==> src/rtl/serial_byte_adder_ctrl_pkg.sv <==
// sbadd_pkg: definitions shared by the serial byte adder controller,
// its bus interface and the 8-bit adder slice.
//   BYTE_W : width of one adder slice (one operand byte)
//   state_e: sequencer states IDLE / RUN / DONE, 2-bit encoding
//   idx_w(): width of the byte index for a given byte count, never below 1
package sbadd_pkg;

   localparam int BYTE_W = 8;

   typedef enum logic [1:0] {
      IDLE = 2'd0,
      RUN  = 2'd1,
      DONE = 2'd2
   } state_e;

   // clog2 of the byte count, but at least one bit so a single-byte build
   // still has a legal index register.
   function automatic int idx_w(input int nbytes);
      return (nbytes <= 1) ? 1 : $clog2(nbytes);
   endfunction

endpackage

==> src/rtl/serial_byte_adder_ctrl_if.sv <==
// serial_byte_adder_ctrl_if: requester <-> sequencer bus.
//   start, a, b, cin : request and operands (requester drives)
//   sub              : subtract select, present only with SBADD_SUB_EN
//   busy, done       : status (sequencer drives)
//   sum, cout        : result (sequencer drives)
// Modports: master = requester side, slave = sequencer side.
interface serial_byte_adder_ctrl_if #(
   parameter int NBYTES = 4
);
   localparam int W = sbadd_pkg::BYTE_W * NBYTES;

   logic         start;
   logic [W-1:0] a;
   logic [W-1:0] b;
   logic         cin;
`ifdef SBADD_SUB_EN
   logic         sub;
`endif
   logic         busy;
   logic         done;
   logic [W-1:0] sum;
   logic         cout;

`ifdef SBADD_SUB_EN
   modport master (output start, a, b, cin, sub, input busy, done, sum, cout);
   modport slave  (input start, a, b, cin, sub, output busy, done, sum, cout);
`else
   modport master (output start, a, b, cin, input busy, done, sum, cout);
   modport slave  (input start, a, b, cin, output busy, done, sum, cout);
`endif

endinterface

==> src/rtl/serial_byte_adder_ctrl_adder8_slice.sv <==
// adder8_slice: purely combinational 8-bit ripple-carry adder.
//   a8, b8 : operand bytes
//   ci     : carry in
//   s8     : sum byte
//   co     : carry out
module adder8_slice
   import sbadd_pkg::*;
(
   input  logic [BYTE_W-1:0] a8,
   input  logic [BYTE_W-1:0] b8,
   input  logic              ci,
   output logic [BYTE_W-1:0] s8,
   output logic              co
);

   logic [BYTE_W:0] c;

   always_comb begin
      c  = '0;
      s8 = '0;
      c[0] = ci;
      for (int i = 0; i < BYTE_W; i++) begin
         s8[i]   = a8[i] ^ b8[i] ^ c[i];
         c[i+1]  = (a8[i] & b8[i]) | (c[i] & (a8[i] ^ b8[i]));
      end
      co = c[BYTE_W];
   end

endmodule

==> src/rtl/serial_byte_adder_ctrl.sv <==
// serial_byte_adder_ctrl: NBYTES-wide add done one byte per clock through a
// single shared 8-bit adder slice, least significant byte first, with the
// carry chained through a register.
//   clk : rising-edge clock
//   rst : synchronous active-high reset
//   bus : serial_byte_adder_ctrl_if.slave (start/a/b/cin[/sub] in,
//         busy/done/sum/cout out)
// Optional macro SBADD_SUB_EN: adds bus.sub; sub=1 computes a + ~b + 1
// (cin ignored, cout=1 means no borrow).
module serial_byte_adder_ctrl
   import sbadd_pkg::*;
#(
   parameter int NBYTES = 4
) (
   input  logic                    clk,
   input  logic                    rst,
   serial_byte_adder_ctrl_if.slave bus
);

   localparam int IW = idx_w(NBYTES);

   state_e                           state_q, state_d;
   logic [IW-1:0]                    idx_q, idx_d;
   logic                             carry_q, carry_d;
   logic [NBYTES-1:0][BYTE_W-1:0]    a_q, a_d;
   logic [NBYTES-1:0][BYTE_W-1:0]    b_q, b_d;
   logic [NBYTES-1:0][BYTE_W-1:0]    sum_q, sum_d;
   logic                             cout_q, cout_d;
`ifdef SBADD_SUB_EN
   logic                             sub_q, sub_d;
`endif

   logic [BYTE_W-1:0] a_byte, b_byte, s_byte;
   logic              c_out;

   // Byte mux in front of the shared slice.
   assign a_byte = a_q[idx_q];
`ifdef SBADD_SUB_EN
   assign b_byte = sub_q ? ~b_q[idx_q] : b_q[idx_q];
`else
   assign b_byte = b_q[idx_q];
`endif

   adder8_slice u_slice (
      .a8 (a_byte),
      .b8 (b_byte),
      .ci (carry_q),
      .s8 (s_byte),
      .co (c_out)
   );

   always_comb begin
      state_d = state_q;
      idx_d   = idx_q;
      carry_d = carry_q;
      a_d     = a_q;
      b_d     = b_q;
      sum_d   = sum_q;
      cout_d  = cout_q;
`ifdef SBADD_SUB_EN
      sub_d   = sub_q;
`endif
      case (state_q)
         IDLE, DONE: begin
            // DONE accepts a new request exactly like IDLE so that
            // back-to-back issue costs no extra cycle.
            if (bus.start) begin
               a_d     = bus.a;
               b_d     = bus.b;
`ifdef SBADD_SUB_EN
               sub_d   = bus.sub;
               carry_d = bus.sub ? 1'b1 : bus.cin;
`else
               carry_d = bus.cin;
`endif
               sum_d   = '0;
               cout_d  = 1'b0;
               idx_d   = '0;
               state_d = RUN;
            end else begin
               state_d = IDLE;
            end
         end
         RUN: begin
            sum_d[idx_q] = s_byte;
            carry_d      = c_out;
            if (idx_q == IW'(NBYTES - 1)) begin
               cout_d  = c_out;
               state_d = DONE;
            end else begin
               idx_d = idx_q + 1'b1;
            end
         end
         default: state_d = IDLE;
      endcase
   end

   always_ff @(posedge clk) begin
      if (rst) begin
         state_q <= IDLE;
         idx_q   <= '0;
         carry_q <= 1'b0;
         a_q     <= '0;
         b_q     <= '0;
         sum_q   <= '0;
         cout_q  <= 1'b0;
`ifdef SBADD_SUB_EN
         sub_q   <= 1'b0;
`endif
      end else begin
         state_q <= state_d;
         idx_q   <= idx_d;
         carry_q <= carry_d;
         a_q     <= a_d;
         b_q     <= b_d;
         sum_q   <= sum_d;
         cout_q  <= cout_d;
`ifdef SBADD_SUB_EN
         sub_q   <= sub_d;
`endif
      end
   end

   assign bus.busy = (state_q == RUN);
   assign bus.done = (state_q == DONE);
   assign bus.sum  = sum_q;
   assign bus.cout = cout_q;

endmodule

==> src/flat_wrapper.sv <==
// flat-port wrapper written by rule: the top's interface ports become plain ports
module serial_byte_adder_ctrl_flat import sbadd_pkg::*;
#(
   parameter int NBYTES = 4
)
  (clk, rst, bus_start, bus_a, bus_b, bus_cin, bus_busy, bus_done, bus_sum, bus_cout);
  serial_byte_adder_ctrl_if #(.NBYTES(NBYTES)) bus_i ();
  input  logic clk;
  input  logic rst;
  input wire logic [$bits(bus_i.start)-1:0] bus_start;
  input wire logic [$bits(bus_i.a)-1:0] bus_a;
  input wire logic [$bits(bus_i.b)-1:0] bus_b;
  input wire logic [$bits(bus_i.cin)-1:0] bus_cin;
  output wire logic [$bits(bus_i.busy)-1:0] bus_busy;
  output wire logic [$bits(bus_i.done)-1:0] bus_done;
  output wire logic [$bits(bus_i.sum)-1:0] bus_sum;
  output wire logic [$bits(bus_i.cout)-1:0] bus_cout;
  assign bus_i.start = bus_start;
  assign bus_i.a = bus_a;
  assign bus_i.b = bus_b;
  assign bus_i.cin = bus_cin;
  assign bus_busy = bus_i.busy;
  assign bus_done = bus_i.done;
  assign bus_sum = bus_i.sum;
  assign bus_cout = bus_i.cout;
  serial_byte_adder_ctrl #(.NBYTES(NBYTES)) u_core (.clk(clk), .rst(rst), .bus(bus_i));
endmodule
==> config.mk <==
export PLATFORM = asap7
export DESIGN_NAME = serial_byte_adder_ctrl_flat
export DESIGN_NICKNAME = d
export VERILOG_FILES = /design/src/rtl/serial_byte_adder_ctrl_pkg.sv /design/src/rtl/serial_byte_adder_ctrl_if.sv /design/src/rtl/serial_byte_adder_ctrl_adder8_slice.sv /design/src/rtl/serial_byte_adder_ctrl.sv /design/src/flat_wrapper.sv
export SDC_FILE = /design/constraint.sdc
export NUM_CORES = 1
export LEC_CHECK = 0
export BUFFER_PORTS_ARGS = -buffer_cell BUFx2_ASAP7_75t_R
export CAP_MARGIN = 10
export CORE_UTILIZATION = 55
export CORNER = BC
export DETAILED_ROUTE_END_ITERATION = 7
export PLACE_DENSITY_LB_ADDON = 0.2
export SYNTH_ARGS = -nofsm -noshare
export SYNTH_HDL_FRONTEND = slang
export SYNTH_SLANG_ARGS = --single-unit
==> constraint.sdc <==
# times in ps, capacitances in fF
create_clock -name clk -period 958 [get_ports clk]
set_input_delay 47.9 -clock clk [delete_from_list [all_inputs] [get_ports clk]]
set_output_delay 47.9 -clock clk [all_outputs]
set_load 5 [all_outputs]
=== Word level (Yosys, flattened, before mapping) ===
Cells that the tools add are included.

* Output and inout port bits: 35
* Bits of input ports: 68
* Register bits after elaboration: 102
* Logic and storage cells: 93

* $lt $le $gt $ge: 2
* Bitwise gates (word level): 40
* Multiplexer cells: 20
* $add $sub $neg: 1
* Eq/ne operators: 6
* Reduce and logical (&&, ||, !) cells: 8

{| class="wikitable"
|+ Operators with widths
! cell !! count
|-
| $pmux W32 S2 || 1
|-
| $bmux W8 S2 || 2
|-
| $bwmux W32 || 1
|-
| $mux W32 || 1
|-
| $mux W8 || 3
|-
| $and A1 B1 Y1 || 16
|-
| $demux W8 S2 || 1
|-
| $xor A1 B1 Y1 || 16
|-
| $or A1 B1 Y1 || 8
|-
| $pmux W2 S2 || 2
|-
| $mux W2 || 3
|-
| $reduce_and A3 Y1 || 2
|-
| $eq A2 B2 Y1 const B || 2
|-
| $mux W1 || 4
|-
| $ne A2 B2 Y1 const B || 2
|-
| $pmux W1 S2 || 2
|-
| $reduce_and A2 Y1 || 2
|-
| $lt A2 B3 Y1 const B || 1
|-
| $add A2 B1 Y2 const B || 1
|-
| $eq A2 B1 Y1 const B || 1
|-
| $ge A2 B1 Y1 const B || 1
|-
| $logic_not A2 Y1 || 1
|-
| $ne A2 B1 Y1 const B || 1
|-
| $reduce_bool A2 Y1 || 1
|-
| 2 further kinds || 2
|}

=== Longest topological paths before layout ===
Gate-level depths: netlist of the first run.

* Depth after elaboration: 21
* Gate-level depth with buffers: 23

=== By module ===
From an unflattened synthesis of the first run, not the netlist that was laid out.

* Cell total of the unflattened synthesis: 552
* Area, all modules: 71.675 um2

{| class="wikitable"
|+ By module, submodules not included
! module !! cells each !! instances !! area each (um2) !! seq. area each (um2)
|-
| serial_byte_adder_ctrl || 528 || 1 || 68.876 || 29.743
|-
| adder8_slice || 24 || 1 || 2.799 || 0.000
|}

=== Worst setup path after synthesis of the first run ===
Ideal clock, no wire load.

* Kind: reg-to-reg
* Start point: register u_core.idx_q[0]
* End point: register u_core.sum_q (netlist bit u_core.bus.sum[23])
* Data arrival time: 441.2 ps
* Cell stages (with the launch flop): 23
* Buffers on the path: 2
* Library setup time: 15.2 ps
* Path slack: 501.6 ps
* Path through: DFFHQNx1 -> BUFx6f -> BUFx2 -> NAND2x1 -> OA211x2 -> INVx1 -> OA21x2 -> FAx1 -> FAx1 -> INVx1 -> FAx1 -> INVx1 -> FAx1 -> INVx1 -> FAx1 -> INVx1 -> FAx1 -> INVx1 -> FAx1 -> INVx1 -> FAx1 -> OR5x1 -> AOI21x1

* Cells in the longest elaborated chain, start to end: 20

{| class="wikitable"
|+ Ends and longest elaborated chain
! element !! line !! RTL
|-
| start, declared || serial_byte_adder_ctrl.sv:23 || <nowiki>logic [IW-1:0] idx_q, idx_d;</nowiki>
|-
| start signal, assigned || serial_byte_adder_ctrl.sv:112 || <nowiki>idx_q <= idx_d;</nowiki>
|-
| $bmux W8 S2 (on tied branches) || serial_byte_adder_ctrl.sv:37, serial_byte_adder_ctrl.sv:41 ||
|-
| $mux W8 (on tied branches) || serial_byte_adder_ctrl.sv:37, serial_byte_adder_ctrl.sv:41 ||
|-
| $xor A1 B1 Y1 || serial_byte_adder_ctrl_adder8_slice.sv:24 || <nowiki>c[i+1] = (a8[i] & b8[i]) | (c[i] & (a8[i] ^ b8[i]));</nowiki>
|-
| $and A1 B1 Y1 || serial_byte_adder_ctrl_adder8_slice.sv:24 ||
|-
| $or A1 B1 Y1 || serial_byte_adder_ctrl_adder8_slice.sv:24 ||
|-
| $and A1 B1 Y1 || serial_byte_adder_ctrl_adder8_slice.sv:24 ||
|-
| $or A1 B1 Y1 || serial_byte_adder_ctrl_adder8_slice.sv:24 ||
|-
| $and A1 B1 Y1 || serial_byte_adder_ctrl_adder8_slice.sv:24 ||
|-
| (+4 left out) || -- ||
|-
| $or A1 B1 Y1 || serial_byte_adder_ctrl_adder8_slice.sv:24 ||
|-
| $and A1 B1 Y1 || serial_byte_adder_ctrl_adder8_slice.sv:24 ||
|-
| $or A1 B1 Y1 || serial_byte_adder_ctrl_adder8_slice.sv:24 ||
|-
| $and A1 B1 Y1 || serial_byte_adder_ctrl_adder8_slice.sv:24 ||
|-
| $or A1 B1 Y1 || serial_byte_adder_ctrl_adder8_slice.sv:24 ||
|-
| $xor A1 B1 Y1 || serial_byte_adder_ctrl_adder8_slice.sv:23 || <nowiki>s8[i] = a8[i] ^ b8[i] ^ c[i];</nowiki>
|-
| $bwmux W32 * || serial_byte_adder_ctrl.sv:85 || <nowiki>sum_d[idx_q] = s_byte;</nowiki>
|-
| $pmux W32 S2 * || serial_byte_adder_ctrl.sv:63 || <nowiki>case (state_q)</nowiki>
|-
| end signal, assigned || serial_byte_adder_ctrl.sv:116 || <nowiki>sum_q <= sum_d;</nowiki>
|-
| end, declared || serial_byte_adder_ctrl.sv:27 || <nowiki>logic [NBYTES-1:0][BYTE_W-1:0] sum_q, sum_d;</nowiki>
|}

Every way passes the cells marked *; elsewhere a longest branch is shown, timed or not. The select of a mux whose other input is x is not followed.
A chain may end at the register's enable or synchronous reset.

=== Final worst setup path of the first run ===
Same ends and word-level chain as after synthesis.

==> results.cfg, run 1 <==
[run_status]
status = finished, final reports clean

[clocking]
root_buffer = BUFx4
cts.repair.resized = 0
cts_hold_buffers = 0
numCtsBuffers = 9
numClockSinks = 102
postCtsSetupBuffers = 0
clock_path_buffers = 2
cts_max_level = 3
clk_pin_slew_worst_paths_ps = 23
insertion_delay_ps = 50
cts_tree = built

[power_and_ir_drop]
leakage_nw = 51.2
power_density_mw_per_mm2 = 4830
vdd_drop_max_mv = 2.57

[synthesis]
synth_compound_area_share_pct = 23.9
yosysSeqAreaShare_pct = 42.4
synth_seq_cells = 102
syn_avg_cell_area_sq_um = 0.129
synth_comb_area_leader = compound AO/OA/AOI/OAI gates
syn-cell-area_sq_um = 70.2
yosysWarnings = 1
yosys.area_share.simple_pct = 21.6
synthesis.nets = 622
synthXorXnorAreaFrac_pct = 0
syn_inst = 546
synthAdderAreaFrac_pct = 2.33
synth_cell_type_count = 26

[route]
ant_nets = 0
num_vias = 4837
drtPass1Iterations = 4
wl_m4_um = 124
wl_m2_um = 523
drc = 0
wl_per_cell_um = 1.91
vias_per_cell = 6.87
drt_iter0_drc = 175
wl_m3_um = 633
drt_wl_total_um = 1340

[die]
die_x_um = 13.3
initial_core_util_pct = 56.4
num_rows = 41
num_io_pins = 103
core-area_sq_um = 124
dieArea_sq_um = 177
die_h_um = 13.3

[finish]
antenna_cells = 0
most-common-layout-cells = 102 x BUFx2, 102 x DFFHQNx1, 80 x OA211x2
design_area_sq_um = 79.1
post-route-util_pct = 63.6
syn2layout_area_growth_pct = 12.7
stdcell_count = 704
nNetsFinal = 693
drive_gt1_share_pct = 44.4

[placement]
dpl_cell_area_sq_um = 76.6
dp_hpwl_um = 973
place_ws_ps = 419
port_buffers = 102
dp.cells = 688
routabilityCongestion = 0.526

[critical_path]
cp_common_cell = FAx1
slowest_delay_ps = 86
crit_fanout = 39
r2r_cells = 21
crit_start = u_core.idx_q[0]
cp.required_ps = 996
rr_startpoint = u_core.idx_q[0]
cp.depth = 21
crit_path_end_kind = register
cp_top_family = adder cells
start_kind = register
critPathKind = register to register
crit_chain = BUFx3, NAND2x1, OA211x2, INVx1, OA21x2, FAx1, FAx1, INVx1, FAx1, INVx1, FAx1, INVx1, FAx1, INVx1, FAx1, INVx1, FAx1, INVx1, FAx1, OR5x1, AOI21x1
critPathArrivalTime_ps = 582
cp_slowest_cell = DFFHQNx1
cp_num_buf_inv = 8

[run]
maxCapViolations = 0

[sta]
fin_crit_ps = 545
setup_slack_ps = 413
fmax_ghz = 1.84
finalCritPeriodShare_pct = 56.9
setup_violations = 0
finClkSkew_ps = 3.71
relSlewSlack_pct = 33.7
finalHoldViolCount = 0
tightest_slew_ps = 212
drv_slew = 0
finalSetupTns_ps = 0
rsz0062_at_grt = false

[global_routing]
grt_overflow = 0
grt_pass1_vias = 4557
grt_first_pass_wirelength_um = 2130
grt_max_degree = 85
grt_use_total_pct = 9.28

[hold_path]
whs_path_depth = 3
min_from = bus_cin
hold_class = primary input to register
registers in the layout (all words and copies together), names as in the netlist:
register	cells
u_core.carry_q	1
u_core.b_q	32
u_core.a_q	32
u_core.bus.sum	32
u_core.bus.cout	1
u_core.state_q	2
u_core.idx_q	2
worst register-to-register path, stage delays in order, from the launching register on:
cell,delay (ps)
DFFHQNx1,86
BUFx3,50
NAND2x1,21
OA211x2,27
INVx1,7
OA21x2,18
FAx1,19
FAx1,20
INVx1,13
FAx1,17
INVx1,12
FAx1,17
INVx1,12
FAx1,17
INVx1,12
FAx1,16
INVx1,13
FAx1,18
INVx1,13
FAx1,74
OR5x1,43
AOI21x1,9
power by group:
group	switching [W]	internal, W	leakage [nW]
Clock	0.0000551	0.0000679	2.24
Combinational	0.0000413	0.0000359	32.4
Sequential	0.00000863	0.000173	16.5
per-layer routing:
metal  global-route usage [%]  share of wire, %  vias up
M1                          -                 -     1930
M2                       21.5                39     2588
M3                       17.5                47      260
M4                       3.02               9.2       57
M5                       3.90               4.5        2
M6                          0                 0        0
M7                          0                 0        -
final timing paths:
kind | to | slack (ps)
hold / removal | u_core.carry_q | 13
hold reg to reg | u_core.bus.sum[27] | 37
setup reg to reg | u_core.bus.sum[23] | 413
setup / recovery | u_core.bus.sum[23] | 413
cells by family after synthesis:
| kind of cell | Yosys count |
|---|---|
| flops | 102 |
| simple gates | 171 |
| buf+inv | 116 |
| compound gates | 149 |
| fa+ha+maj | 8 |
through the flow:
stage / hold WS (ps) / total power, W
after global routing: 11.2 / 0.000391
final: 13.3 / 0.000382
after CTS: 11.9 / 0.000382
after detailed placement: 36.2 / 0.000265
after global placement: 36.2 / 0.000264
after floorplan: 34.6 / 0.000252
cell usage after synthesis:
cell,count,area (sq um)
AND2x2,21,1.84
AND3x1,19,1.66
AND4x1,2,0.204
AND4x2,1,0.117
AO21x1,18,1.57
AOI21x1,11,1.28
AOI22x1,1,0.146
BUFx2,32,2.33
BUFx3,9,0.787
BUFx6f,4,0.583
DFFHQNx1,102,29.7
FAx1,8,1.63
INVx1,69,3.02
INVx2,1,0.0583
INVx3,1,0.0729
NAND2x1,76,6.65
NAND2x2,1,0.146
NOR2x1,4,0.350
NOR2x2,1,0.146
OA211x2,80,9.33
OA21x2,19,1.94
OAI21x1,14,1.63
OAI22x1,6,0.875
OR2x2,30,2.62
OR3x1,15,1.31
OR5x1,1,0.117
cell type report:
cell class                 count  area (sq um)
fill                         687          45.3
multi-input combinational    328          33.6
sequential                   102          29.7
timing repair buffer         105          7.70
inverter                      71          3.15
tap                           82          2.39
clock buffer                  14          2.38
clock inverter                 2         0.146
Note: power is estimated with default switching activity, not from simulation.
==> run 2: changes to the inputs <==
Settings changed: CORE_UTILIZATION 55 to 51.
Clock period 958 ps to 450 ps, I/O delays scaled along.
==> run 2 against run 1 <==
Via count rose by 3.8%. Hold slack worse by 10 ps. Utilization shrank 2.1 points. Die area up 6.7%. Global-route usage increased by 0.10 points. Critical endpoint is now u_core.bus.sum[15]. First-iteration DRC count down 28%. Largest power group unchanged.
==> results.cfg, run 2 (synthesized netlist as in run 1, its figures left out) <==
[global_routing]
grt_max_degree = 85
grt_pass1_vias = 4836
grt_first_pass_wirelength_um = 2280
grt_use_total_pct = 9.38
grt_overflow = 0

[critical_path]
crit_start = u_core.idx_q[0]
crit_fanout = 9
slowest_delay_ps = 59
cp_num_buf_inv = 9
cp.depth = 21
crit_chain = BUFx6f, INVx3, AO21x1, OA21x2, FAx1, FAx1, INVx1, FAx1, INVx1, FAx1, INVx1, FAx1, INVx1, FAx1, INVx1, FAx1, INVx1, FAx1, BUFx3, NOR2x1, OA21x2
cp_slowest_cell = DFFHQNx1
cp_common_cell = FAx1
start_kind = register
crit_path_end_kind = register
r2r_slack_ps = 35
cp.required_ps = 491
critPathKind = register to register
r2r_end = u_core.bus.sum[15]
critPathArrivalTime_ps = 457
r2r_cells = 21
endpoint = u_core.bus.sum[15]
rr_startpoint = u_core.idx_q[0]
cp_top_family = adder cells

[power_and_ir_drop]
power_density_mw_per_mm2 = 8990
vdd_drop_max_mv = 3.04
p_sw_share_pct = 29.1
p_clk_share_pct = 24.4
power.switching_w = 0.000218
power.share.sequential_pct = 51.5
p_comb_share_pct = 24.1
intPower_w = 0.000531
leakage_nw = 54.0

[sta]
relSlewSlack_pct = 33.6
finClkSkew_ps = 4.08
tightest_slew_ps = 213
fmax_ghz = 2.41
finalSetupTns_ps = 0
drv_slew = 0
setup_violations = 0
finalHoldViolCount = 0
finalCritPeriodShare_pct = 92.3
rsz0062_at_grt = false
fin_crit_ps = 415
holdWs_ps = 3.02

[run]
maxCapViolations = 0

[finish]
design_area_sq_um = 83.3
final_common_cell = BUFx2
syn2layout_area_growth_pct = 18.6
most-common-layout-cells = 158 x BUFx2, 101 x DFFHQNx1, 80 x OA211x2
stdcell_count = 770
nNetsFinal = 756
antenna_cells = 0
drive_gt1_share_pct = 49.6
post-route-util_pct = 61.5

[die]
core-area_sq_um = 135
dieArea_sq_um = 189
num_io_pins = 103
num_rows = 43
die_x_um = 13.7
die_h_um = 13.7
initial_core_util_pct = 51.8

[route]
drt_iter0_drc = 126
num_vias = 5021
wl_m2_um = 552
drc = 0
drt_wl_total_um = 1420
wl_m4_um = 102
wl_m3_um = 692
drtPass1Iterations = 4
wl_per_cell_um = 1.84
vias_per_cell = 6.52
ant_nets = 0

[clocking]
clock_path_buffers = 2
clk_pin_slew_worst_paths_ps = 21
insertion_delay_ps = 49
cts_max_level = 3
cts_tree = built
root_buffer = BUFx4
numCtsBuffers = 9
cts.repair.resized = 0
numClockSinks = 102

[placement]
port_buffers = 102
dp_hpwl_um = 1040
dpl_cell_area_sq_um = 77.9
routabilityCongestion = 0.576
dp.cells = 702

[hold_path]
hold_class = primary input to register

[run_status]
status = finished, final reports clean
==> run 2: changes by cell type in the layout (fill, tap and decap cells not counted), sizes merged <==
| cell | previous run | this run |
|---|---|---|
| INV | 73 | 72 |
| BUF | 119 | 182 |
==> run 2: cell type report <==
| class | instances | area, sq um |
|---|---|---|
| inverters | 71 | 3.15 |
| multi-input cells | 328 | 33.6 |
| clock inverters | 1 | 0.0729 |
| clock buffers | 14 | 1.44 |
| repair buffers | 168 | 12.7 |
| flip-flops and latches | 102 | 29.8 |
| fillers | 709 | 52.2 |
| well taps | 86 | 2.51 |
==> run 2: metal layers <==
metal	global-route usage, %	vias up	share of wire [%]
M1	-	2055	-
M2	20.5	2643	39
M3	18.6	256	49
M4	2.89	67	7.2
M5	3.95	0	4.8
M6	0	0	0
M7	0	-	0
==> run 2: what timing repair did <==
item / CTS / global route
endpoints found under the setup margin: 1 / 0
setup buffers: 1 / 0
hold endpoints to repair: 59 / 0
hold buffers: 52 / 0
==> run 2: how the worst min path moves through the flow <==
| stage | start | end | slack [ps] | depth (start not counted) |
|---|---|---|---|---|
| detailed placement | u_core.bus.sum[30] | u_core.bus.sum[30] | 36 | 1 |
| global route | bus_b[3] | u_core.b_q[3] | 0.6 | 3 |
| CTS | bus_b[2] | u_core.b_q[2] | 2 | 3 |
| floorplan | bus_cin | u_core.carry_q | 27 | 2 |
| finish | bus_a[2] | u_core.a_q[2] | 3 | 3 |
| global placement | u_core.bus.sum[24] | u_core.bus.sum[24] | 36 | 1 |
==> run 2: power by group through the flow <==
stage          registers [W]  clock network [W]  logic, W
4_1_cts             0.000386           0.000185  0.000180
6_report            0.000386           0.000183  0.000180
2_1_floorplan       0.000395                  0  0.000142
3_3_place_gp        0.000399                  0  0.000166
5_1_grt             0.000387           0.000192  0.000188
3_5_place_dp        0.000399                  0  0.000168
==> run 2: per-stage QoR <==
step                total power, W  setup WS (ps)
finish                    0.000748           34.7
global placement          0.000565          -4.44
CTS                       0.000751           33.0
detailed placement        0.000567          -9.02
global route              0.000768           14.9
floorplan                 0.000536           1.09
==> run 2: worst reg2reg max path: cells and delay by family, from the launching register on <==
kind | cells | stage delay (ps)
buffers and inverters | 9 | 129
adder cells (fa/ha/maj) | 8 | 164
flip-flops | 1 | 59
AND/OR/NAND/NOR | 1 | 8
AO/OA/AOI/OAI | 3 | 49
==> run 3: changes to the inputs <==
--- a/config.mk
+++ b/config.mk
@@ -6,5 +6,5 @@
 export NUM_CORES = 1
 export LEC_CHECK = 0
-export BUFFER_PORTS_ARGS = -buffer_cell BUFx2_ASAP7_75t_R
+export BUFFER_PORTS_ARGS = -buffer_cell BUFx3_ASAP7_75t_R
 export CAP_MARGIN = 10
 export CORE_UTILIZATION = 51
==> constraint.sdc (replaced) <==
# times in ps, capacitances in fF
create_clock -name clk -period 450 [get_ports clk]
set_input_delay 22.5 -clock clk [delete_from_list [all_inputs] [get_ports clk]]
set_output_delay 22.5 -clock clk [all_outputs]
set_load 10 [all_outputs]
==> run 3 against run 2 <==
Total power rose by 4.2%. Clock skew fell by 0.48 ps. Flip-flop and latch count unchanged. Global-route usage grew 0.053 points. Die area unchanged. Clock-buffer cell count unchanged. Non-clock buffer count grew 33. Combinational power rose by 9%. Utilization increased by 2.9 points. Clock power up 8%.
==> results.cfg, run 3 (synthesized netlist as in run 1, its figures left out) <==
[route]
num_vias = 5282
wl_m3_um = 746
wl_m2_um = 566
drt_iter0_drc = 185
ant_nets = 0
vias_per_cell = 6.57
drc = 0
wl_per_cell_um = 1.85
drt_wl_total_um = 1480
wl_m4_um = 99
drtPass1Iterations = 4

[power_and_ir_drop]
power_density_mw_per_mm2 = 8940
vdd_drop_max_mv = 3.28
finalPower_w = 0.000780
leakage_nw = 57.9

[finish]
most-common-layout-cells = 109 x BUFx3, 101 x DFFHQNx1, 90 x BUFx2
nNetsFinal = 789
syn2layout_area_growth_pct = 24.3
final_common_cell = BUFx3
antenna_cells = 0
drive_gt1_share_pct = 51.9
post-route-util_pct = 64.4

[critical_path]
cp.depth = 21
endpoint = u_core.bus.sum[7]
crit_start = u_core.idx_q[0]
r2r_slack_ps = 18
start_kind = register
rr_startpoint = u_core.idx_q[0]
cp_slowest_cell = DFFHQNx1
critPathArrivalTime_ps = 474
critPathKind = register to register
crit_path_end_kind = register
crit_chain = BUFx10, INVx4, AO21x1, OA21x2, FAx1, FAx1, INVx1, FAx1, INVx1, FAx1, INVx1, FAx1, INVx1, FAx1, INVx1, FAx1, INVx1, FAx1, BUFx3, NOR2x1, OA21x2
slowest_delay_ps = 47
cp_common_cell = FAx1
cp.required_ps = 491
cp_num_buf_inv = 9
r2r_end = u_core.bus.sum[7]
crit_fanout = 25
r2r_cells = 21
cp_top_family = adder cells

[sta]
drv_slew = 0
relSlewSlack_pct = 28.6
finalSetupTns_ps = 0
finalHoldViolCount = 0
setup_slack_ps = 17.6
fin_crit_ps = 432
fmax_ghz = 2.31
setup_violations = 0
finClkSkew_ps = 3.60
finalCritPeriodShare_pct = 96.1
holdWs_ps = 2.33
tightest_slew_ps = 229

[clocking]
cts_max_level = 3
insertion_delay_ps = 50
numCtsBuffers = 9
clock_path_buffers = 2
numClockSinks = 102
root_buffer = BUFx4
clk_pin_slew_worst_paths_ps = 22
cts_tree = built

[global_routing]
grt_pass1_vias = 4867
grt_first_pass_wirelength_um = 2300
grt_overflow = 0
grt_max_degree = 85
grt_use_total_pct = 9.43

[placement]
dp_hpwl_um = 1020
routabilityCongestion = 0.557
port_buffers = 102
place_ws_ps = 6.30

[die]
die_x_um = 13.7
num_rows = 43
num_io_pins = 103
dieArea_sq_um = 189
core-area_sq_um = 135
initial_core_util_pct = 51.8
die_h_um = 13.7

[hold_path]
hold_class = primary input to register

[run]
maxCapViolations = 0

[run_status]
status = finished, final reports clean
## run 3: cell type report
type | instances | area (sq um)
fillers | 725 | 48.2
multi-input cells | 328 | 33.6
flip-flops and latches | 102 | 29.8
repair buffers | 201 | 16.5
inverters | 71 | 3.16
well taps | 86 | 2.51
clock buffers | 14 | 1.57
clock inverters | 2 | 0.146
## run 3: how the worst min path moves through the flow
stage          cells past startpoint               start                 end
2_1_floorplan                      2             bus_cin      u_core.carry_q
3_3_place_gp                       1  u_core.bus.sum[24]  u_core.bus.sum[24]
3_5_place_dp                       1  u_core.bus.sum[28]  u_core.bus.sum[28]
4_1_cts                            3           bus_b[17]      u_core.b_q[17]
5_1_grt                            3            bus_a[7]       u_core.a_q[7]
6_report                           3            bus_b[5]       u_core.b_q[5]
## run 3: where the power goes
| part | leakage, nW | internal [W] | switching (W) |
|---|---|---|---|
| registers | 16.6 | 0.000368 | 0.0000161 |
| logic | 40.0 | 0.0000965 | 0.000101 |
| clock network | 1.32 | 0.0000841 | 0.000114 |
## run 3: routing by layer
layer / global-route usage [%] / share of wire (%) / vias up
M1: - / - / 2122
M2: 20.9 / 38 / 2834
M3: 18.7 / 50 / 262
M4: 2.50 / 6.7 / 64
M5: 4.21 / 4.9 / 0
M6: 0 / 0 / 0
M7: 0 / 0 / -
## run 3: worst register-to-register path: cells and delay by family, from the launching register on
kind            cells  stage delay, ps
buf+inv             9             146
flops               1              47
fa+ha+maj           8             171
simple gates        1               8
compound gates      3              52
## run 3: repair_timing
item,CTS,global route
setup buffers,0,0
setup endpoints to repair,0,4
hold endpoints to repair,60,34
gates resized for setup,0,3
hold buffers,55,34
## run 3: through the flow
stage,cell area (sq um),std cells
after floorplan,70.3,546
after global placement,78.8,698
after detailed placement,78.8,698
after CTS,84.5,769
after global routing,87.2,804
final,87.2,804
